[config.mk]
export PLATFORM = asap7
export DESIGN_NAME = syscall_console
export DESIGN_NICKNAME = d
export VERILOG_FILES = /design/src/rtl/syscall_pkg.sv /design/src/rtl/char_fifo.sv /design/src/rtl/syscall_console.sv
export SDC_FILE = /design/constraint.sdc
export NUM_CORES = 1
export LEC_CHECK = 0
export ABC_AREA = 1
export ABC_CLOCK_PERIOD_IN_PS = 540
export BUFFER_PORTS_ARGS = -buffer_cell BUFx4_ASAP7_75t_R
export CAP_MARGIN = 20
export CORE_ASPECT_RATIO = 0.7
export CORE_MARGIN = 1.5
export CORE_UTILIZATION = 60
export CORNER = TC
export CTS_BUF_LIST = BUFx8_ASAP7_75t_R
export DETAILED_ROUTE_END_ITERATION = 8
export GPL_ROUTABILITY_DRIVEN = 1
export GPL_TIMING_DRIVEN = 0
export PLACE_DENSITY = 0.85
export SLEW_MARGIN = 0
export SYNTH_ARGS = -nofsm -noshare
export SYNTH_HDL_FRONTEND = slang
export SYNTH_SLANG_ARGS = --single-unit
[constraint.sdc]
# times in ps, capacitances in fF
create_clock -name clk -period 540 [get_ports clk]
set_clock_uncertainty 10 [all_clocks]
set_input_delay 27 -clock clk [delete_from_list [all_inputs] [get_ports clk]]
set_output_delay 27 -clock clk [all_outputs]
set_load 2 [all_outputs]
[src/rtl/syscall_pkg.sv]
// Shared constants and FSM encoding for the syscall console unit.
package syscall_pkg;

    localparam int SYS_PRINT_INT = 1;
    localparam int SYS_PRINT_STR = 4;
    localparam int SYS_EXIT      = 10;

    localparam logic [7:0] ASCII_MINUS = 8'h2D;
    localparam logic [7:0] ASCII_ZERO  = 8'h30;

    typedef enum logic [2:0] {
        ST_IDLE,
        ST_INT_CONV,
        ST_INT_EMIT,
        ST_STR_REQ,
        ST_STR_WAIT,
        ST_STR_EMIT,
        ST_HALT
    } state_e;

endpackage

[src/rtl/char_fifo.sv]
// Byte FIFO with wrap-bit pointers; a push while full is accepted when a pop
// happens in the same cycle.
module char_fifo #(
    parameter int DEPTH = 16
) (
    input  logic       clk,
    input  logic       rst,
    input  logic       push_i,
    input  logic [7:0] din_i,
    output logic       full_o,
    input  logic       pop_i,
    output logic [7:0] dout_o,
    output logic       empty_o
);

    localparam int AW = $clog2(DEPTH);

    logic [AW:0] wr_ptr_q, wr_ptr_d;
    logic [AW:0] rd_ptr_q, rd_ptr_d;
    logic [7:0]  mem_q [DEPTH];
    logic        wr_ok, rd_ok;

    always_comb begin
        empty_o  = (wr_ptr_q == rd_ptr_q);
        full_o   = (wr_ptr_q[AW] != rd_ptr_q[AW]) && (wr_ptr_q[AW-1:0] == rd_ptr_q[AW-1:0]);
        rd_ok    = pop_i && !empty_o;
        wr_ok    = push_i && (!full_o || rd_ok);
        wr_ptr_d = wr_ok ? wr_ptr_q + 1'b1 : wr_ptr_q;
        rd_ptr_d = rd_ok ? rd_ptr_q + 1'b1 : rd_ptr_q;
        // Head byte reads as zero when empty so the output is clean after reset.
        dout_o   = empty_o ? 8'h00 : mem_q[rd_ptr_q[AW-1:0]];
    end

    always_ff @(posedge clk or negedge rst) begin
        if (!rst) begin
            wr_ptr_q <= '0;
            rd_ptr_q <= '0;
        end else begin
            wr_ptr_q <= wr_ptr_d;
            rd_ptr_q <= rd_ptr_d;
        end
    end

    always_ff @(posedge clk) begin
        if (wr_ok) mem_q[wr_ptr_q[AW-1:0]] <= din_i;
    end

endmodule

[src/rtl/syscall_console.sv]
// Syscall service unit: print_int via double-dabble, print_string via a
// word-at-a-time memory walker, exit/halt, character FIFO and watchdog.
module syscall_console
    import syscall_pkg::*;
#(
    parameter int DATA_W      = 32,
    parameter int MEM_AW      = 12,
    parameter int FIFO_DEPTH  = 16,
    parameter int MAX_STR     = 256,
    parameter int WDOG_CYCLES = 100000000
) (
    input  logic              clk,
    input  logic              rst,
    input  logic              syscall_i,
    input  logic [DATA_W-1:0] v0_i,
    input  logic [DATA_W-1:0] a0_i,
    output logic              busy_o,
    output logic              mem_rd_en_o,
    output logic [MEM_AW-1:0] mem_addr_o,
    input  logic [DATA_W-1:0] mem_rdata_i,
    output logic              ch_valid_o,
    output logic [7:0]        ch_data_o,
    input  logic              ch_ready_i,
    output logic              exit_o,
    output logic              err_o,
    output logic              wdog_o
);

    localparam int NDIG   = (DATA_W * 302) / 1000 + 1;
    localparam int BCD_W  = 4 * NDIG;
    localparam int DIG_W  = $clog2(NDIG);
    localparam int CNT_W  = $clog2(DATA_W);
    localparam int STR_CW = $clog2(MAX_STR + 1);
    localparam int WDOG_W = $clog2(WDOG_CYCLES + 1);
    localparam int ADR_W  = MEM_AW + 2;

    state_e              state_q, state_d;
    logic [DATA_W-1:0]   bin_q, bin_d;
    logic [BCD_W-1:0]    bcd_q, bcd_d, bcd_adj;
    logic [CNT_W-1:0]    cnt_q, cnt_d;
    logic [DIG_W-1:0]    dig_q, dig_d;
    logic                neg_q, neg_d;
    logic [ADR_W-1:0]    addr_q, addr_d;
    logic [DATA_W-1:0]   word_q, word_d;
    logic [STR_CW-1:0]   scnt_q, scnt_d;
    logic                exit_q, exit_d;
    logic                err_q, err_d;
    logic                wdog_q, wdog_d;
    logic [WDOG_W-1:0]   wcnt_q, wcnt_d;

    logic                accept, space, push, pop, fifo_full, fifo_empty;
    logic [7:0]          push_data, cur_byte;

    // Index of the most significant non-zero BCD digit (0 when the value is 0).
    function automatic logic [DIG_W-1:0] msd_idx(input logic [BCD_W-1:0] b);
        msd_idx = '0;
        for (int i = 0; i < NDIG; i++)
            if (b[4*i +: 4] != 4'd0) msd_idx = DIG_W'(i);
    endfunction

    always_comb begin
        bcd_adj = bcd_q;
        for (int i = 0; i < NDIG; i++)
            if (bcd_q[4*i +: 4] >= 4'd5) bcd_adj[4*i +: 4] = bcd_q[4*i +: 4] + 4'd3;
    end

    assign accept   = syscall_i && (state_q == ST_IDLE) && !exit_q;
    assign pop      = !fifo_empty && ch_ready_i;
    assign space    = !fifo_full || pop;
    assign cur_byte = word_q[{addr_q[1:0], 3'b000} +: 8];

    always_comb begin
        state_d     = state_q;
        bin_d       = bin_q;
        bcd_d       = bcd_q;
        cnt_d       = cnt_q;
        dig_d       = dig_q;
        neg_d       = neg_q;
        addr_d      = addr_q;
        word_d      = word_q;
        scnt_d      = scnt_q;
        exit_d      = exit_q;
        err_d       = 1'b0;
        wdog_d      = wdog_q;
        wcnt_d      = wcnt_q;
        push        = 1'b0;
        push_data   = ASCII_ZERO;
        mem_rd_en_o = 1'b0;

        if (!exit_q) begin
            if (wcnt_q == WDOG_W'(WDOG_CYCLES - 1)) wdog_d = 1'b1;
            else                                     wcnt_d = wcnt_q + 1'b1;
        end

        case (state_q)
            ST_IDLE: begin
                if (accept) begin
                    if (v0_i == DATA_W'(SYS_PRINT_INT)) begin
                        neg_d   = a0_i[DATA_W-1];
                        bin_d   = a0_i[DATA_W-1] ? -a0_i : a0_i;
                        bcd_d   = '0;
                        cnt_d   = '0;
                        state_d = ST_INT_CONV;
                    end else if (v0_i == DATA_W'(SYS_PRINT_STR)) begin
                        addr_d  = a0_i[ADR_W-1:0];
                        scnt_d  = '0;
                        state_d = ST_STR_REQ;
                    end else if (v0_i == DATA_W'(SYS_EXIT)) begin
                        exit_d  = 1'b1;
                        state_d = ST_HALT;
                    end else begin
                        err_d   = 1'b1;
                    end
                end
            end
            ST_INT_CONV: begin
                bcd_d = (bcd_adj << 1) | BCD_W'(bin_q[DATA_W-1]);
                bin_d = bin_q << 1;
                cnt_d = cnt_q + 1'b1;
                if (cnt_q == CNT_W'(DATA_W - 1)) begin
                    dig_d   = msd_idx(bcd_d);
                    state_d = ST_INT_EMIT;
                end
            end
            ST_INT_EMIT: begin
                if (space) begin
                    push = 1'b1;
                    if (neg_q) begin
                        push_data = ASCII_MINUS;
                        neg_d     = 1'b0;
                    end else begin
                        push_data = ASCII_ZERO + {4'd0, bcd_q[{dig_q, 2'b00} +: 4]};
                        if (dig_q == '0) state_d = ST_IDLE;
                        else             dig_d   = dig_q - 1'b1;
                    end
                end
            end
            ST_STR_REQ: begin
                mem_rd_en_o = 1'b1;
                state_d     = ST_STR_WAIT;
            end
            ST_STR_WAIT: begin
                word_d  = mem_rdata_i;
                state_d = ST_STR_EMIT;
            end
            ST_STR_EMIT: begin
                if (cur_byte == 8'h00) begin
                    state_d = ST_IDLE;
                end else if (space) begin
                    push      = 1'b1;
                    push_data = cur_byte;
                    addr_d    = addr_q + 1'b1;
                    scnt_d    = scnt_q + 1'b1;
                    if (scnt_q == STR_CW'(MAX_STR - 1)) begin
                        err_d   = 1'b1;
                        state_d = ST_IDLE;
                    end else if (addr_d[1:0] == 2'd0) begin
                        state_d = ST_STR_REQ;
                    end
                end
            end
            ST_HALT: ;
            default: state_d = ST_IDLE;
        endcase
    end

    always_ff @(posedge clk or negedge rst) begin
        if (!rst) begin
            state_q <= ST_IDLE;
            bin_q   <= '0;
            bcd_q   <= '0;
            cnt_q   <= '0;
            dig_q   <= '0;
            neg_q   <= 1'b0;
            addr_q  <= '0;
            word_q  <= '0;
            scnt_q  <= '0;
            exit_q  <= 1'b0;
            err_q   <= 1'b0;
            wdog_q  <= 1'b0;
            wcnt_q  <= '0;
        end else begin
            state_q <= state_d;
            bin_q   <= bin_d;
            bcd_q   <= bcd_d;
            cnt_q   <= cnt_d;
            dig_q   <= dig_d;
            neg_q   <= neg_d;
            addr_q  <= addr_d;
            word_q  <= word_d;
            scnt_q  <= scnt_d;
            exit_q  <= exit_d;
            err_q   <= err_d;
            wdog_q  <= wdog_d;
            wcnt_q  <= wcnt_d;
        end
    end

    char_fifo #(.DEPTH(FIFO_DEPTH)) u_fifo (
        .clk     (clk),
        .rst     (rst),
        .push_i  (push),
        .din_i   (push_data),
        .full_o  (fifo_full),
        .pop_i   (pop),
        .dout_o  (ch_data_o),
        .empty_o (fifo_empty)
    );

    assign busy_o     = (state_q != ST_IDLE) || accept;
    assign mem_addr_o = addr_q[ADR_W-1:2];
    assign ch_valid_o = !fifo_empty;
    assign exit_o     = exit_q;
    assign err_o      = err_q;
    assign wdog_o     = wdog_q;

endmodule

[asap7_excerpts/config.mk]
# From asap7/config.mk (excerpt)
# The design's config.mk overrides what is set with ?=.
export DONT_USE_CELLS          = *x1p*_ASAP7* *xp*_ASAP7*
export DONT_USE_CELLS          += SDF* ICG*
export IO_PLACER_H             ?= M4
export IO_PLACER_V             ?= M5
export MIN_ROUTING_LAYER       ?= M2
export MIN_CLK_ROUTING_LAYER   ?= M4
export MAX_ROUTING_LAYER       ?= M7
[asap7_excerpts/tech.lef]
# From asap7/lef/asap7_tech_1x_201209.lef (excerpt)
LAYER M1
  TYPE ROUTING ;
  DIRECTION VERTICAL ;
  PITCH 0.036 ;
  WIDTH 0.018 ;
END M1
LAYER M2
  TYPE ROUTING ;
  DIRECTION HORIZONTAL ;
  WIDTH 0.018 ;
  PITCH 0.045 0.036 ;
END M2
LAYER M3
  TYPE ROUTING ;
  DIRECTION VERTICAL ;
  PITCH 0.036 ;
  WIDTH 0.018 ;
END M3
LAYER M4
  TYPE ROUTING ;
  DIRECTION HORIZONTAL ;
  PITCH 0.048 ;
  WIDTH 0.024 ;
END M4
LAYER M5
  TYPE ROUTING ;
  DIRECTION VERTICAL ;
  PITCH 0.048 ;
  WIDTH 0.024 ;
END M5
LAYER M6
  TYPE ROUTING ;
  DIRECTION HORIZONTAL ;
  PITCH 0.064 ;
  WIDTH 0.032 ;
END M6
LAYER M7
  TYPE ROUTING ;
  DIRECTION VERTICAL ;
  PITCH 0.064 ;
  WIDTH 0.032 ;
  TYPE ROUTING ;
  DIRECTION VERTICAL ;
END M7
# From asap7/lef/asap7sc7p5t_28_R_1x_220121a.lef (excerpt)
SITE asap7sc7p5t
  CLASS CORE ;
  SIZE 0.054 BY 0.270 ;
END asap7sc7p5t
[asap7_excerpts/setRC.tcl]
# From asap7/setRC.tcl (excerpt)
# kohm/um and fF/um, for estimates until the routed wires are extracted.
set_layer_rc -layer M2 -resistance 4.62311E-02 -capacitance 1.84542E-01
set_layer_rc -layer M3 -resistance 3.63251E-02 -capacitance 1.53955E-01
set_layer_rc -layer M4 -resistance 2.03083E-02 -capacitance 1.89434E-01
set_layer_rc -layer M5 -resistance 1.93005E-02 -capacitance 1.71593E-01
set_layer_rc -layer M6 -resistance 1.18619E-02 -capacitance 1.76146E-01
set_layer_rc -layer M7 -resistance 1.25311E-02 -capacitance 1.47030E-01
set_wire_rc -signal -resistance 3.23151E-02 -capacitance 1.73323E-01
set_wire_rc -clock -resistance 5.13971E-02 -capacitance 1.44549E-01
[asap7_excerpts/cells.lib]
/* Parts of the Liberty data used for synthesis and timing (excerpt, values as in the source). It
   holds, for a selection of cell families, the type with the most total area after synthesis of the
   first run. It also covers part of the worst setup path after synthesis of the first run. Some of
   that path's arcs have their delay table, with only the index points near the path's slews and
   loads. Units and nominal conditions, the same in each file, are given once. Other cells,
   attributes and tables are omitted. */
/* asap7/lib/NLDM/asap7sc7p5t_AO_RVT_TT_nldm_211120.lib.gz */
library (asap7sc7p5t_AO_RVT_TT_nldm_211120) {
  delay_model : table_lookup;
  capacitive_load_unit (1,ff);
  leakage_power_unit : "1pW";
  time_unit : "1ps";
  voltage_unit : "1V";
  nom_temperature : 25;
  nom_voltage : 0.7;
  operating_conditions (PVT_0P7V_25C) {
    process : 1;
    temperature : 25;
    voltage : 0.7;
  }
  lu_table_template (delay_template_7x7_x1) {
    variable_1 : input_net_transition;
    variable_2 : total_output_net_capacitance;
  }
  cell (AO21x1_ASAP7_75t_R) {
    area : 0.08748;
    leakage_power () {
      value : 121.333;
    }
    pin (Y) {
      direction : output;
      function : "(A1 * A2) + (B)";
      timing () {
        related_pin : "A1";
        timing_sense : positive_unate;
        timing_type : combinational;
        cell_fall (delay_template_7x7_x1) {
          index_1 ("10, 20, 40");
          index_2 ("0.72, 1.44, 2.88");
          values ( \
            "21.1685, 24.2102, 29.479", \
            "24.4273, 27.4572, 32.7291", \
            "29.9196, 33.0527, 38.3962" \
          );
        }
      }
    }
    pin (A1) {
      direction : input;
      capacitance : 0.556025;
    }
    pin (A2) {
      direction : input;
      capacitance : 0.57002;
    }
    pin (B) {
      direction : input;
      capacitance : 0.570737;
    }
  }
}
/* asap7/lib/NLDM/asap7sc7p5t_INVBUF_RVT_TT_nldm_220122.lib.gz */
library (asap7sc7p5t_INVBUF_RVT_TT_nldm_211120) {
  lu_table_template (delay_template_7x7_x1) {
    variable_1 : input_net_transition;
    variable_2 : total_output_net_capacitance;
  }
  cell (BUFx12f_ASAP7_75t_R) {
    area : 0.26244;
    pin (Y) {
      direction : output;
      function : "A";
      timing () {
        related_pin : "A";
        timing_sense : positive_unate;
        timing_type : combinational;
        cell_rise (delay_template_7x7_x1) {
          index_1 ("80, 160");
          index_2 ("11.52, 23.04");
          values ( \
            "34.5034, 39.1339", \
            "43.5814, 48.4611" \
          );
        }
      }
    }
    pin (A) {
      direction : input;
      capacitance : 2.34288;
    }
  }
}
/* asap7/lib/NLDM/asap7sc7p5t_OA_RVT_TT_nldm_211120.lib.gz */
library (asap7sc7p5t_OA_RVT_TT_nldm_211120) {
  lu_table_template (delay_template_7x7_x1) {
    variable_1 : input_net_transition;
    variable_2 : total_output_net_capacitance;
  }
  cell (OAI21x1_ASAP7_75t_R) {
    area : 0.11664;
    pin (Y) {
      direction : output;
      function : "(!A1 * !A2) + (!B)";
      timing () {
        related_pin : "A2";
        timing_sense : negative_unate;
        timing_type : combinational;
        cell_rise (delay_template_7x7_x1) {
          index_1 ("5, 10, 20");
          index_2 ("2.88, 5.76, 11.52");
          values ( \
            "18.7966, 29.9517, 52.2451", \
            "20.1832, 31.3675, 53.6559", \
            "22.8561, 34.0502, 56.3046" \
          );
        }
      }
    }
    pin (A1) {
      direction : input;
      capacitance : 1.1124;
    }
    pin (A2) {
      direction : input;
      capacitance : 0.952497;
    }
    pin (B) {
      direction : input;
      capacitance : 1.25069;
    }
  }
}
/* asap7/lib/NLDM/asap7sc7p5t_SEQ_RVT_TT_nldm_220123.lib */
library (asap7sc7p5t_SEQ_RVT_TT_nldm_220123) {
  lu_table_template (delay_template_7x7) {
    variable_1 : input_net_transition;
    variable_2 : total_output_net_capacitance;
  }
  cell (DFFASRHQNx1_ASAP7_75t_R) {
    area : 0.37908;
    leakage_power () {
      value : 288.555;
    }
    pin (QN) {
      direction : output;
      function : "IQN";
      timing () {
        related_pin : "CLK";
        timing_sense : non_unate;
        timing_type : rising_edge;
        cell_fall (delay_template_7x7) {
          index_1 ("5, 10");
          index_2 ("5.76, 11.52");
          values ( \
            "80.6453, 102.26", \
            "82.3745, 103.994" \
          );
        }
      }
    }
    pin (CLK) {
      direction : input;
      capacitance : 0.462899;
    }
    pin (D) {
      direction : input;
      capacitance : 0.561679;
    }
    pin (RESETN) {
      direction : input;
      capacitance : 0.73979;
    }
    pin (SETN) {
      direction : input;
      capacitance : 1.07945;
    }
    ff (IQN,IQNN) {
      clear : "!SETN";
      clocked_on : "CLK";
      next_state : "!D";
      preset : "!RESETN";
    }
  }
}
/* asap7/lib/NLDM/asap7sc7p5t_SIMPLE_RVT_TT_nldm_211120.lib.gz */
library (asap7sc7p5t_SIMPLE_RVT_TT_nldm_211120) {
  lu_table_template (delay_template_7x7_x1) {
    variable_1 : input_net_transition;
    variable_2 : total_output_net_capacitance;
  }
  cell (NOR2x1_ASAP7_75t_R) {
    area : 0.08748;
    leakage_power () {
      value : 82.0628;
    }
    pin (Y) {
      direction : output;
      function : "(!A * !B)";
      timing () {
        related_pin : "B";
        timing_sense : negative_unate;
        timing_type : combinational;
        cell_fall (delay_template_7x7_x1) {
          index_1 ("20, 40");
          index_2 ("0.72, 1.44, 2.88");
          values ( \
            "11.6821, 14.8341, 19.867", \
            "15.2783, 19.5744, 26.2043" \
          );
        }
      }
    }
    pin (A) {
      direction : input;
      capacitance : 1.00136;
    }
    pin (B) {
      direction : input;
      capacitance : 1.01718;
    }
  }
}
# Cells and area after synthesis of the first run, for the excerpt's cell types
# cell_type count total_area_um2
set synth_cell_usage {}
lappend synth_cell_usage {DFFASRHQNx1 180 68.234}
lappend synth_cell_usage {AO21x1 320 27.994}
lappend synth_cell_usage {NOR2x1 217 18.983}
lappend synth_cell_usage {OAI21x1 88 10.264}
lappend synth_cell_usage {BUFx12f 4 1.050}
lappend synth_cell_usage {{types not in the excerpt (40)} 1306 159.695}
lappend synth_cell_usage {{all cells} 2115 286.220}

# Slew, load and delay along the worst setup path after synthesis of the first run
# Ideal clock, no wire load.
dict set report synth_path_start {
  path_type {reg2reg}
  launch_clk_at_ps 0.0
}
# cell_type arc edges input_transition_ps fanout load_fF cell_delay_ps out_arrival_ps
set synth_path_arcs {}
lappend synth_path_arcs {DFFASRHQNx1 CLK->QN rise->fall 0.0 4 6.02 79.9 79.9}
lappend synth_path_arcs {BUFx6f A->Y fall->fall 58.0 10 5.85 33.5 113.4}
lappend synth_path_arcs {AO21x1 A1->Y fall->fall 13.2 1 0.57 21.6 135.0}
lappend synth_path_arcs {AO21x1 B->Y fall->fall 9.3 1 0.99 23.0 158.0}
lappend synth_path_arcs {NAND2x1 B->Y fall->rise 12.0 2 2.04 16.3 174.3}
lappend synth_path_arcs {NOR2x1 B->Y rise->fall 26.3 1 1.85 17.9 192.2}
lappend synth_path_arcs {NAND2x2 A->Y fall->rise 19.3 3 2.92 18.5 210.7}
lappend synth_path_arcs {OAI21x1 A2->Y rise->fall 21.4 9 8.12 33.1 243.8}
lappend synth_path_arcs {BUFx6f A->Y fall->fall 54.9 10 9.01 35.0 278.8}
lappend synth_path_arcs {OAI21x1 A2->Y fall->rise 16.4 7 10.10 49.9 328.7}
lappend synth_path_arcs {BUFx12f A->Y rise->rise 92.8 10 18.04 38.6 367.3}
lappend synth_path_arcs {NAND3x2 A->Y rise->fall 21.4 1 1.85 11.8 379.2}
lappend synth_path_arcs {NAND2x2 A->Y fall->rise 14.8 1 0.56 11.9 391.1}
dict set report synth_capture {
  arrival_time_ps 391.1
  required_time_ps 509.8
  path_slack_ps 118.8
}

==> key figures, run 1 <==
Status
  • Status: finished, final reports clean

Clock tree
  • CTS tree: built
  • CTS buffer count: 37
  • Clock root buffer master: BUFx8
  • Total clock sinks: 308
  • H-Tree Depth: 2
  • Worst skew pair latency: 86 ps
  • Post-cts resize count: 0
  • Clock Tree Buf Depth: 3
  • Reg clk slew, reported paths: 17 ps

Logic synthesis
  • Xor-xnor portion of the synthesized cell area: 4.152%
  • Largest family of logic cells by synthesized area: simple AND/OR/NAND/NOR gates
  • Most frequent cell after synthesis: AO21x1
  • Post-synthesis instance total: 2115
  • Compound-Gate Fraction of Synth Area: 24.35%
  • Adder-Cell Fraction of Synth Area: 0%
  • Post-synthesis area per instance: 0.1353 µm²
  • Ys flop type: DFFASRHQNx1
  • Largest cells by area after synthesis: DFFASRHQNx1 24%, DFFHQNx1 13%, AO21x1 9.8%
  • Ys async rst share: 58.44%
  • Simple-gate share of the synthesized area: 27.34%
  • Synth warn: 1
  • #FFs+latches synth: 308
  • Mapped Area: 286.2 µm²
  • Synth area leader: DFFASRHQNx1
  • Post-synth top cells: 320 x AO21x1, 217 x NOR2x1, 191 x NAND2x1
  • Post-synth top area share: 23.84%
  • Synth cell types: 45
  • Sequential element share of the synthesized area: 36.88%

Drt
  • First drt pass iteration count: 4
  • Routed wl M3: 3041 µm
  • M4 WL post-DR: 1178 µm
  • Number of remaining DRC errors: 0
  • Vias: 21340
  • DR vias/cell: 7.608
  • Initial DRC count: 508
  • Top Metal Used: M7
  • DRT M2 WL: 2370 µm
  • Drt total wl: 6801 µm
  • WL per Instance: 2.425 µm
  • Antenna Nets Post-Route: 0

Timing
  • Setup violators final: 0
  • Final Hold Fails: 0
  • Worst-Margin Slew: 144.0 ps
  • Slew Limit Headroom: 54.99%
  • Final period util: 92.44%
  • Final setup TNS: 0 ps
  • Pins over their slew limit: 0
  • RSZ-0062 raised after global routing: false
  • Period minus WS final: 499.2 ps
  • Fmax: 2.003 GHz

Setup path
  • Top fanout value on the critical path: 10
  • Worst Path Arrival: 559 ps
  • Crit path kind: reg -> reg
  • Crit start category: flip-flop
  • CP endpoint kind: flip-flop
  • Worst EP required: 600 ps

Floorplanning
  • Die width: 29.11 µm
  • Die H: 21.27 µm
  • Core area: 471.8 µm²
  • Full die area: 619.2 µm²
  • Initial Util: 60.66%
  • Boundary pin count: 126
  • Rows: 67

Cells and area
  • # diodes: 0
  • Nets: 2711
  • Area grow syn2layout: 16.29%
  • Post-route cell area: 332.8 µm²
  • Share of post-route cells with drive strength above 1: 29.69%

Place
  • Placed Area: 312.9 µm²
  • PortBufs: 124
  • GPL Wtd Cong: 0.6299
  • Dpl hpwl: 4932 µm

GRT
  • Tot GR Track Use: 12.91%
  • First-pass GRT wire length: 10460 µm
  • Pin count of the biggest net entering global routing: 58
  • Vias in the first global route: 19450
  • Total global routing overflow: 0

Power
  • Leakage: 293.7 nW
  • PD cells: 6168 mW/mm²
  • VDD IR max: 4067 µV

Job
  • # Max-Cap Violations: 0

Worst hold path
  • Worst Hold Class: in -> reg
==> what timing repair did <==
item | in CTS | in global routing
hold endpoints to repair | 148 | 0
setup endpoints to repair | 0 | 0
setup buffers | 0 | 0
hold buffers | 151 | 0
==> report_power, final <==
group          internal [mW]  switching, mW  total, mW  leakage, nW
logic                  0.385          0.457      0.842          224
clock network          0.289          0.248      0.537         11.5
registers              0.636         0.0383      0.674         57.9
total                   1.31          0.743       2.05          294
==> area by class of cell <==
cell class / count / area (µm²)
multi-input combinational: 1472 / 159.8
fill: 2225 / 139.0
sequential: 308 / 105.6
timing repair buffer: 278 / 24.99
buffer: 143 / 12.32
inverter: 191 / 8.456
clock buffer: 45 / 7.873
tie: 180 / 7.873
tap: 168 / 4.899
clock inverter: 20 / 1.021
==> stage by stage <==
step | hold slack [ps] | util [%] | power [mW] | setup slack [ps] | std cells
final | 3.447 | 70.54 | 2.053 | 40.84 | 2805
after floorplan | -4.163 | - | 1.299 | 118.8 | 2294
after global placement | 45.94 | 66.04 | 1.467 | 58.11 | 2586
after global routing | 1.177 | 70.54 | 2.105 | 32.33 | 2805
after CTS | 0.2772 | 70.54 | 2.036 | 55.25 | 2805
after detailed placement | 24.98 | 66.32 | 1.477 | 54.87 | 2589
==> routing by layer <==
metal	vias to the layer above	GRT usage, %
M1	7849	-
M2	11440	32.32
M3	1840	23.99
M4	201	4.587
M5	8	2.449
M6	2	0.02958
M7	-	0.06354
==> placed cells by master, fill, tap and decap left out, drive strengths merged <==
cell type  instances
BUF              466
AO21             339
NOR2             221
NAND2            220
INV              211
DFFASRHQN        180
TIEHI            180
DFFHQN           128
NAND3            118
OA21              89
OAI21             88
XOR2              61
AOI21             60
AND3              55
AND2              55
OR3               33
OAI22             30
AO22              21
AO221             15
XNOR2             13
AOI22             13
OA211             10
OR4                9
NOR3               7
OR2                4
AND4               4
AO32               2
AOI211             2
OA221              1
AO31               1
OR5                1
==> worst max-delay path: stages (launching register included) <==
cell and delay [ps]:
DFFASRHQNx1 87, BUFx6f 36, AO21x1 24, AO21x1 25, NAND2x1 19, NOR2x1 22
NAND2x2 19, OAI21x1 43, BUFx6f 44, OAI21x1 66, BUFx12f 43, NAND3x2 15
NAND2x2 13
==> cell families after synthesis <==
family                    after synthesis
buffers and inverters                 334
xor gates and xnor gates               74
other                                   1
DFF                                   308
AOI/OAI and AO/OA                     671
and+or+nand+nor                       727
==> flip-flops by register name, summed over array words and instances, names as in the netlist <==
register         count
word_q              32
bin_q               32
u_fifo.rd_ptr_q      5
dig_q                4
neg_q                1
wdog_o               1
wcnt_q              27
scnt_q               9
u_fifo.wr_ptr_q      5
cnt_q                5
addr_q              14
u_fifo.mem_q       128
exit_o               1
bcd_q               40
err_o                1
state_q              3
==> worst paths after layout <==
| path | from | end | slack [ps] | cells after the start |
|---|---|---|---|---|
| max in group asynchronous | rst | wcnt_q[14] | 268 | 8 |
| max | addr_q[0] | u_fifo.mem_q[3][0] | 41 | 12 |
| min reg2reg | wdog_o | wdog_o | 46 | 1 |
| min in group asynchronous | rst | bcd_q[19] | 15 | 5 |
| min | a0_i[9] | addr_q[9] | 3 | 5 |
| max reg2reg | addr_q[0] | u_fifo.mem_q[3][0] | 41 | 12 |
Note: power is estimated with default switching activity, not from simulation.
==> inputs of run 2 (changes only) <==
Settings changed: REMOVE_ABC_BUFFERS from default to 1.
==> key figures, run 2 (synthesized netlist as in run 1, its figures left out) <==
Timing
  • Slew Limit Headroom: 7.172%
  • Worst-Margin Slew: 297.0 ps
  • Setup violators final: 0
  • Final period util: 97.96%
  • Pins over their slew limit: 0
  • Final Hold Fails: 0
  • Fmax: 1.890 GHz
  • Final setup TNS: 0 ps
  • RSZ-0062 raised after global routing: false
  • Period minus WS final: 529.0 ps

Cells and area
  • Nets: 2626
  • Register area: 105.6 µm²
  • Max FFs per register: 128
  • Commonest non-fill, non-tap cell in the layout: AO21x1
  • Share of post-route cells with drive strength above 1: 27.66%
  • Final non-filler cell total: 2720
  • Most frequent cells in the layout: 320 x AO21x1, 217 x NOR2x1, 200 x INVx1, 189 x NAND2x1
  • Area of the multi-input gates: 160.1 µm²
  • Layout filler cell count: 2145
  • # diodes: 0
  • Area grow syn2layout: 15.45%

Clock tree
  • H-Tree Depth: 2
  • Total clock sinks: 308
  • Worst skew pair latency: 84 ps
  • Reg clk slew, reported paths: 16 ps
  • Clock Tree Buf Depth: 3
  • CTS tree: built
  • CTS buffer count: 36
  • Clock root buffer master: BUFx8

Setup path
  • R2r worst-path depth: 11
  • Reg2Reg Setup Slack: 11 ps
  • Crit start category: flip-flop
  • Worst Path Arrival: 586 ps
  • CP endpoint kind: flip-flop
  • Top fanout value on the critical path: 20
  • Worst EP required: 597 ps
  • Crit path kind: reg -> reg
  • Crit Reg-Reg Startpoint: state_q[2]
  • Critical R2R Capture: u_fifo.mem_q[8][6]

Worst hold path
  • Worst Hold Class: in -> async

Drt
  • Number of remaining DRC errors: 0
  • First drt pass iteration count: 4
  • Initial DRC count: 565
  • WL per Instance: 2.259 µm
  • Vias: 20530
  • Drt total wl: 6145 µm
  • Antenna Nets Post-Route: 0
  • DR vias/cell: 7.549

Floorplanning
  • Full die area: 619.2 µm²
  • Rows: 67
  • Initial Util: 60.66%
  • Boundary pin count: 126
  • Die H: 21.27 µm
  • Core area: 471.8 µm²
  • Die width: 29.11 µm

Power
  • PD cells: 6120 mW/mm²
  • Leakage: 295.9 nW
  • VDD IR max: 3438 µV
  • Total power: 2.022 mW

GRT
  • Total global routing overflow: 0
  • Pin count of the biggest net entering global routing: 70
  • Vias in the first global route: 19250
  • First-pass GRT wire length: 9775 µm
  • Tot GR Track Use: 11.77%

Place
  • PortBufs: 125
  • Dpl hpwl: 4179 µm
  • GPL Wtd Cong: 0.5778
  • Placed cell count: 2486

Job
  • # Max-Cap Violations: 0

Status
  • Status: finished, final reports clean
run 2: cell count changes in the layout (fill, tap and decap cells not counted), sizes merged:
cell / before / now
INV: 211 / 213
NAND2: 220 / 221
BUF: 466 / 378
run 2: metal layers:
metal | global-route usage [%] | wire length (µm) | vias to the layer above | share of wire (%)
M7 | 0.04539 | 2 | - | 0.033
M6 | 0 | 3 | 2 | 0.049
M5 | 2.102 | 148 | 4 | 2.4
M4 | 3.411 | 859 | 158 | 14
M3 | 23.99 | 3007 | 1489 | 49
M2 | 27.75 | 2124 | 11200 | 35
M1 | - | - | 7680 | -
run 2: per-stage QoR:
| step | utilization (%) | instance area [µm²] | setup WS, ps | hold slack, ps |
|---|---|---|---|---|
| global placement | 63.45 | 299.4 | -958.8 | 46.40 |
| detailed placement | 65.27 | 308.0 | -168.7 | 42.13 |
| floorplan | - | 281.7 | -616.4 | -4.163 |
| finish | 70.03 | 330.4 | 11.03 | 2.370 |
| global route | 70.03 | 330.4 | 0.6056 | 0.02946 |
| CTS | 69.81 | 329.4 | 0.8119 | 0.2615 |
run 2: worst max-delay path by stage:
stage                         endpoint                from  slack [ps]
floorplan                     cnt_q[1]          state_q[0]        -616
global placement             bin_q[17]          state_q[0]        -959
detailed placement          addr_q[13]          state_q[2]        -169
CTS                         addr_q[13]          state_q[2]         0.8
global route              ch_data_o[3]  u_fifo.rd_ptr_q[1]         0.6
finish              u_fifo.mem_q[8][6]          state_q[2]          11
run 2: repair_timing:
action | CTS | global route
setup buffers | 14 | 2
endpoints found under the setup margin | 238 | 94
hold endpoints to repair | 135 | 0
hold buffers | 151 | 0
pin swaps | 4 | 1
cloned | 0 | 1
run 2: area by class of cell:
| cell class | count | area share (%) |
|---|---|---|
| clock inverter | 22 | 0.3000 |
| tie | 180 | 2.383 |
| clock buffer | 42 | 2.224 |
| tap | 168 | 1.483 |
| inverter | 191 | 2.621 |
| multi-input combinational | 1473 | 48.46 |
| sequential | 308 | 31.95 |
| timing repair buffer | 336 | 10.58 |
run 2: report_power, final:
group / internal [mW] / leakage [nW] / switching, mW
logic: 0.400 / 227 / 0.420
clock network: 0.270 / 10.6 / 0.243
registers: 0.635 / 57.9 / 0.0528
total: 1.31 / 296 / 0.716
run 2: worst max-delay path, stage by stage (launching register included):
cell and delay [ps]:
DFFASRHQNx1 87, INVx1 35, AND3x2 78, INVx3 54
NOR2x2 23, OAI21x1 35, AOI21x1 44, BUFx6f 35
BUFx6f 27, BUFx10 31, NAND3x1 14, NAND2x1 20
==> inputs of run 3 (changes only) <==
Settings changed: CORE_UTILIZATION 60 to 40, PLACE_DENSITY 0.85 to 0.62.
==> key figures, run 3 (synthesized netlist as in run 1, its figures left out) <==
Cells and area
  • Post-route cell area: 335.0 µm²
  • Layout filler cell count: 3381
  • Commonest non-fill, non-tap cell in the layout: AO21x1
  • Area of the multi-input gates: 160.1 µm²
  • Most frequent cells in the layout: 320 x AO21x1, 217 x NOR2x1, 192 x INVx1, 188 x NAND2x1
  • Register area: 105.6 µm²
  • # diodes: 0
  • Nets: 2660
  • Final non-filler cell total: 2792
  • Max FFs per register: 128
  • Share of post-route cells with drive strength above 1: 28.96%
  • Fin util: 47.42%
  • Area grow syn2layout: 17.06%

Floorplanning
  • Full die area: 887.6 µm²
  • Die width: 34.97 µm
  • Boundary pin count: 126
  • Die H: 25.38 µm
  • Core area: 706.6 µm²
  • Rows: 82
  • Initial Util: 40.51%

Status
  • Status: finished, final reports clean

Setup path
  • CP endpoint kind: flip-flop
  • CP peak stage delay: 77 ps
  • Critical-path top delay cell: DFFASRHQNx1
  • Worst Path Arrival: 583 ps
  • CP top delay family: buffers and inverters
  • Top fanout value on the critical path: 11
  • Reg2Reg Setup Slack: 19 ps
  • Crit start category: flip-flop
  • Crit path kind: reg -> reg
  • CP bufs+invs: 6
  • Critical path cell sequence: INVx1 -> AND3x1 -> INVx1 -> NOR2x1 -> INVx3 -> AOI21x1 -> BUFx10 -> BUFx6f -> BUFx6f -> NAND3x1 -> NAND2x1
  • Worst EP required: 602 ps

Drt
  • Number of remaining DRC errors: 0
  • First drt pass iteration count: 4
  • Routed wl M3: 2887 µm
  • Drt total wl: 6257 µm
  • Initial DRC count: 441
  • DRT M2 WL: 2662 µm
  • DR vias/cell: 7.298
  • Vias: 20380
  • WL per Instance: 2.241 µm
  • Antenna Nets Post-Route: 0
  • M4 WL post-DR: 567 µm

Clock tree
  • CTS tree: built
  • Total clock sinks: 308
  • H-Tree Depth: 2
  • Reg clk slew, reported paths: 14 ps
  • Worst skew pair latency: 89 ps
  • Clock Tree Buf Depth: 3
  • CTS buffer count: 39
  • Clock root buffer master: BUFx8

Place
  • Placed Area: 309.0 µm²
  • Placed cell count: 2526
  • Dpl hpwl: 4282 µm
  • PortBufs: 125
  • GPL Wtd Cong: 0.5598

Timing
  • Worst-Margin Slew: 299.0 ps
  • Setup violators final: 0
  • Fmax: 1.918 GHz
  • Slew Limit Headroom: 6.552%
  • Final setup TNS: 0 ps
  • Final Hold Fails: 0
  • Period minus WS final: 521.4 ps
  • Final period util: 96.55%
  • Pins over their slew limit: 0
  • RSZ-0062 raised after global routing: false

GRT
  • Vias in the first global route: 18630
  • Tot GR Track Use: 8.317%
  • Total global routing overflow: 0
  • First-pass GRT wire length: 9785 µm
  • Pin count of the biggest net entering global routing: 62

Power
  • PD cells: 6183 mW/mm²
  • Leakage: 300.2 nW
  • VDD IR max: 3614 µV
  • Total power: 2.072 mW

Worst hold path
  • Worst Hold Class: in -> reg

Job
  • # Max-Cap Violations: 0
run 3: cell types whose count changed in the layout (fill, tap and decap cells not counted), sizes merged:
cell	previous run	this run
CKINVDC	0	1
NAND2	221	220
BUF	378	412
run 3: metrics by stage:
| stage | worst slack [ps] | hold slack, ps |
|---|---|---|
| final | 18.64 | 5.870 |
| after global routing | 5.017 | 0.002498 |
| after CTS | 0.9440 | 0.02962 |
| after global placement | -1008 | 46.04 |
| after detailed placement | -190.4 | 41.64 |
| after floorplan | -616.4 | -4.163 |
run 3: worst paths after layout:
| check | from | to | depth (start not counted) |
|---|---|---|---|
| worst max-delay path | state_q[1] | u_fifo.mem_q[12][1] | 11 |
| worst min-delay path | a0_i[5] | addr_q[5] | 5 |
| worst max register to register | state_q[1] | u_fifo.mem_q[12][1] | 11 |
| worst min register to register | wdog_o | wdog_o | 1 |
| max in group asynchronous | rst | wcnt_q[22] | 8 |
| min in group asynchronous | rst | word_q[22] | 6 |
run 3: layout make-up:
class                      count  share of cell area, %
inverter                     191                  2.585
multi-input combinational   1472                  47.80
sequential                   308                  31.51
clock buffer                  44                  2.298
clock inverter                23                 0.4656
tap                          206                  1.793
tie                          180                  2.350
timing repair buffer         368                  11.21
run 3: metal layers:
metal / GRT usage (%) / share of wire [%] / vias to the layer above
M5: 1.377 / 2.1 / 4
M4: 1.942 / 9.1 / 129
M7: 0 / 0 / -
M3: 15.98 / 46 / 1024
M1: - / - / 7745
M6: 0 / 0.18 / 0
M2: 21.30 / 43 / 11470
run 3: what timing repair did:
action	4_1_cts	5_1_grt
hold buffers	169	1
setup buffers	14	13
endpoints found under the hold margin	132	1
pin swaps	7	2
endpoints found under the setup margin	241	55
run 3: tightest hold or removal path: cells and delay by family:
kind                   cells  cell delay [ps]
AOI/OAI and AO/OA          2               33
buffers and inverters      3               55
run 3: power by group:
group	leakage (nW)	internal, mW	total [mW]	switching [mW]
Sequential	57.9	0.636	0.672	0.0362
Combinational	231	0.413	0.854	0.442
Clock	11.8	0.287	0.545	0.258
Total	300	1.34	2.07	0.736
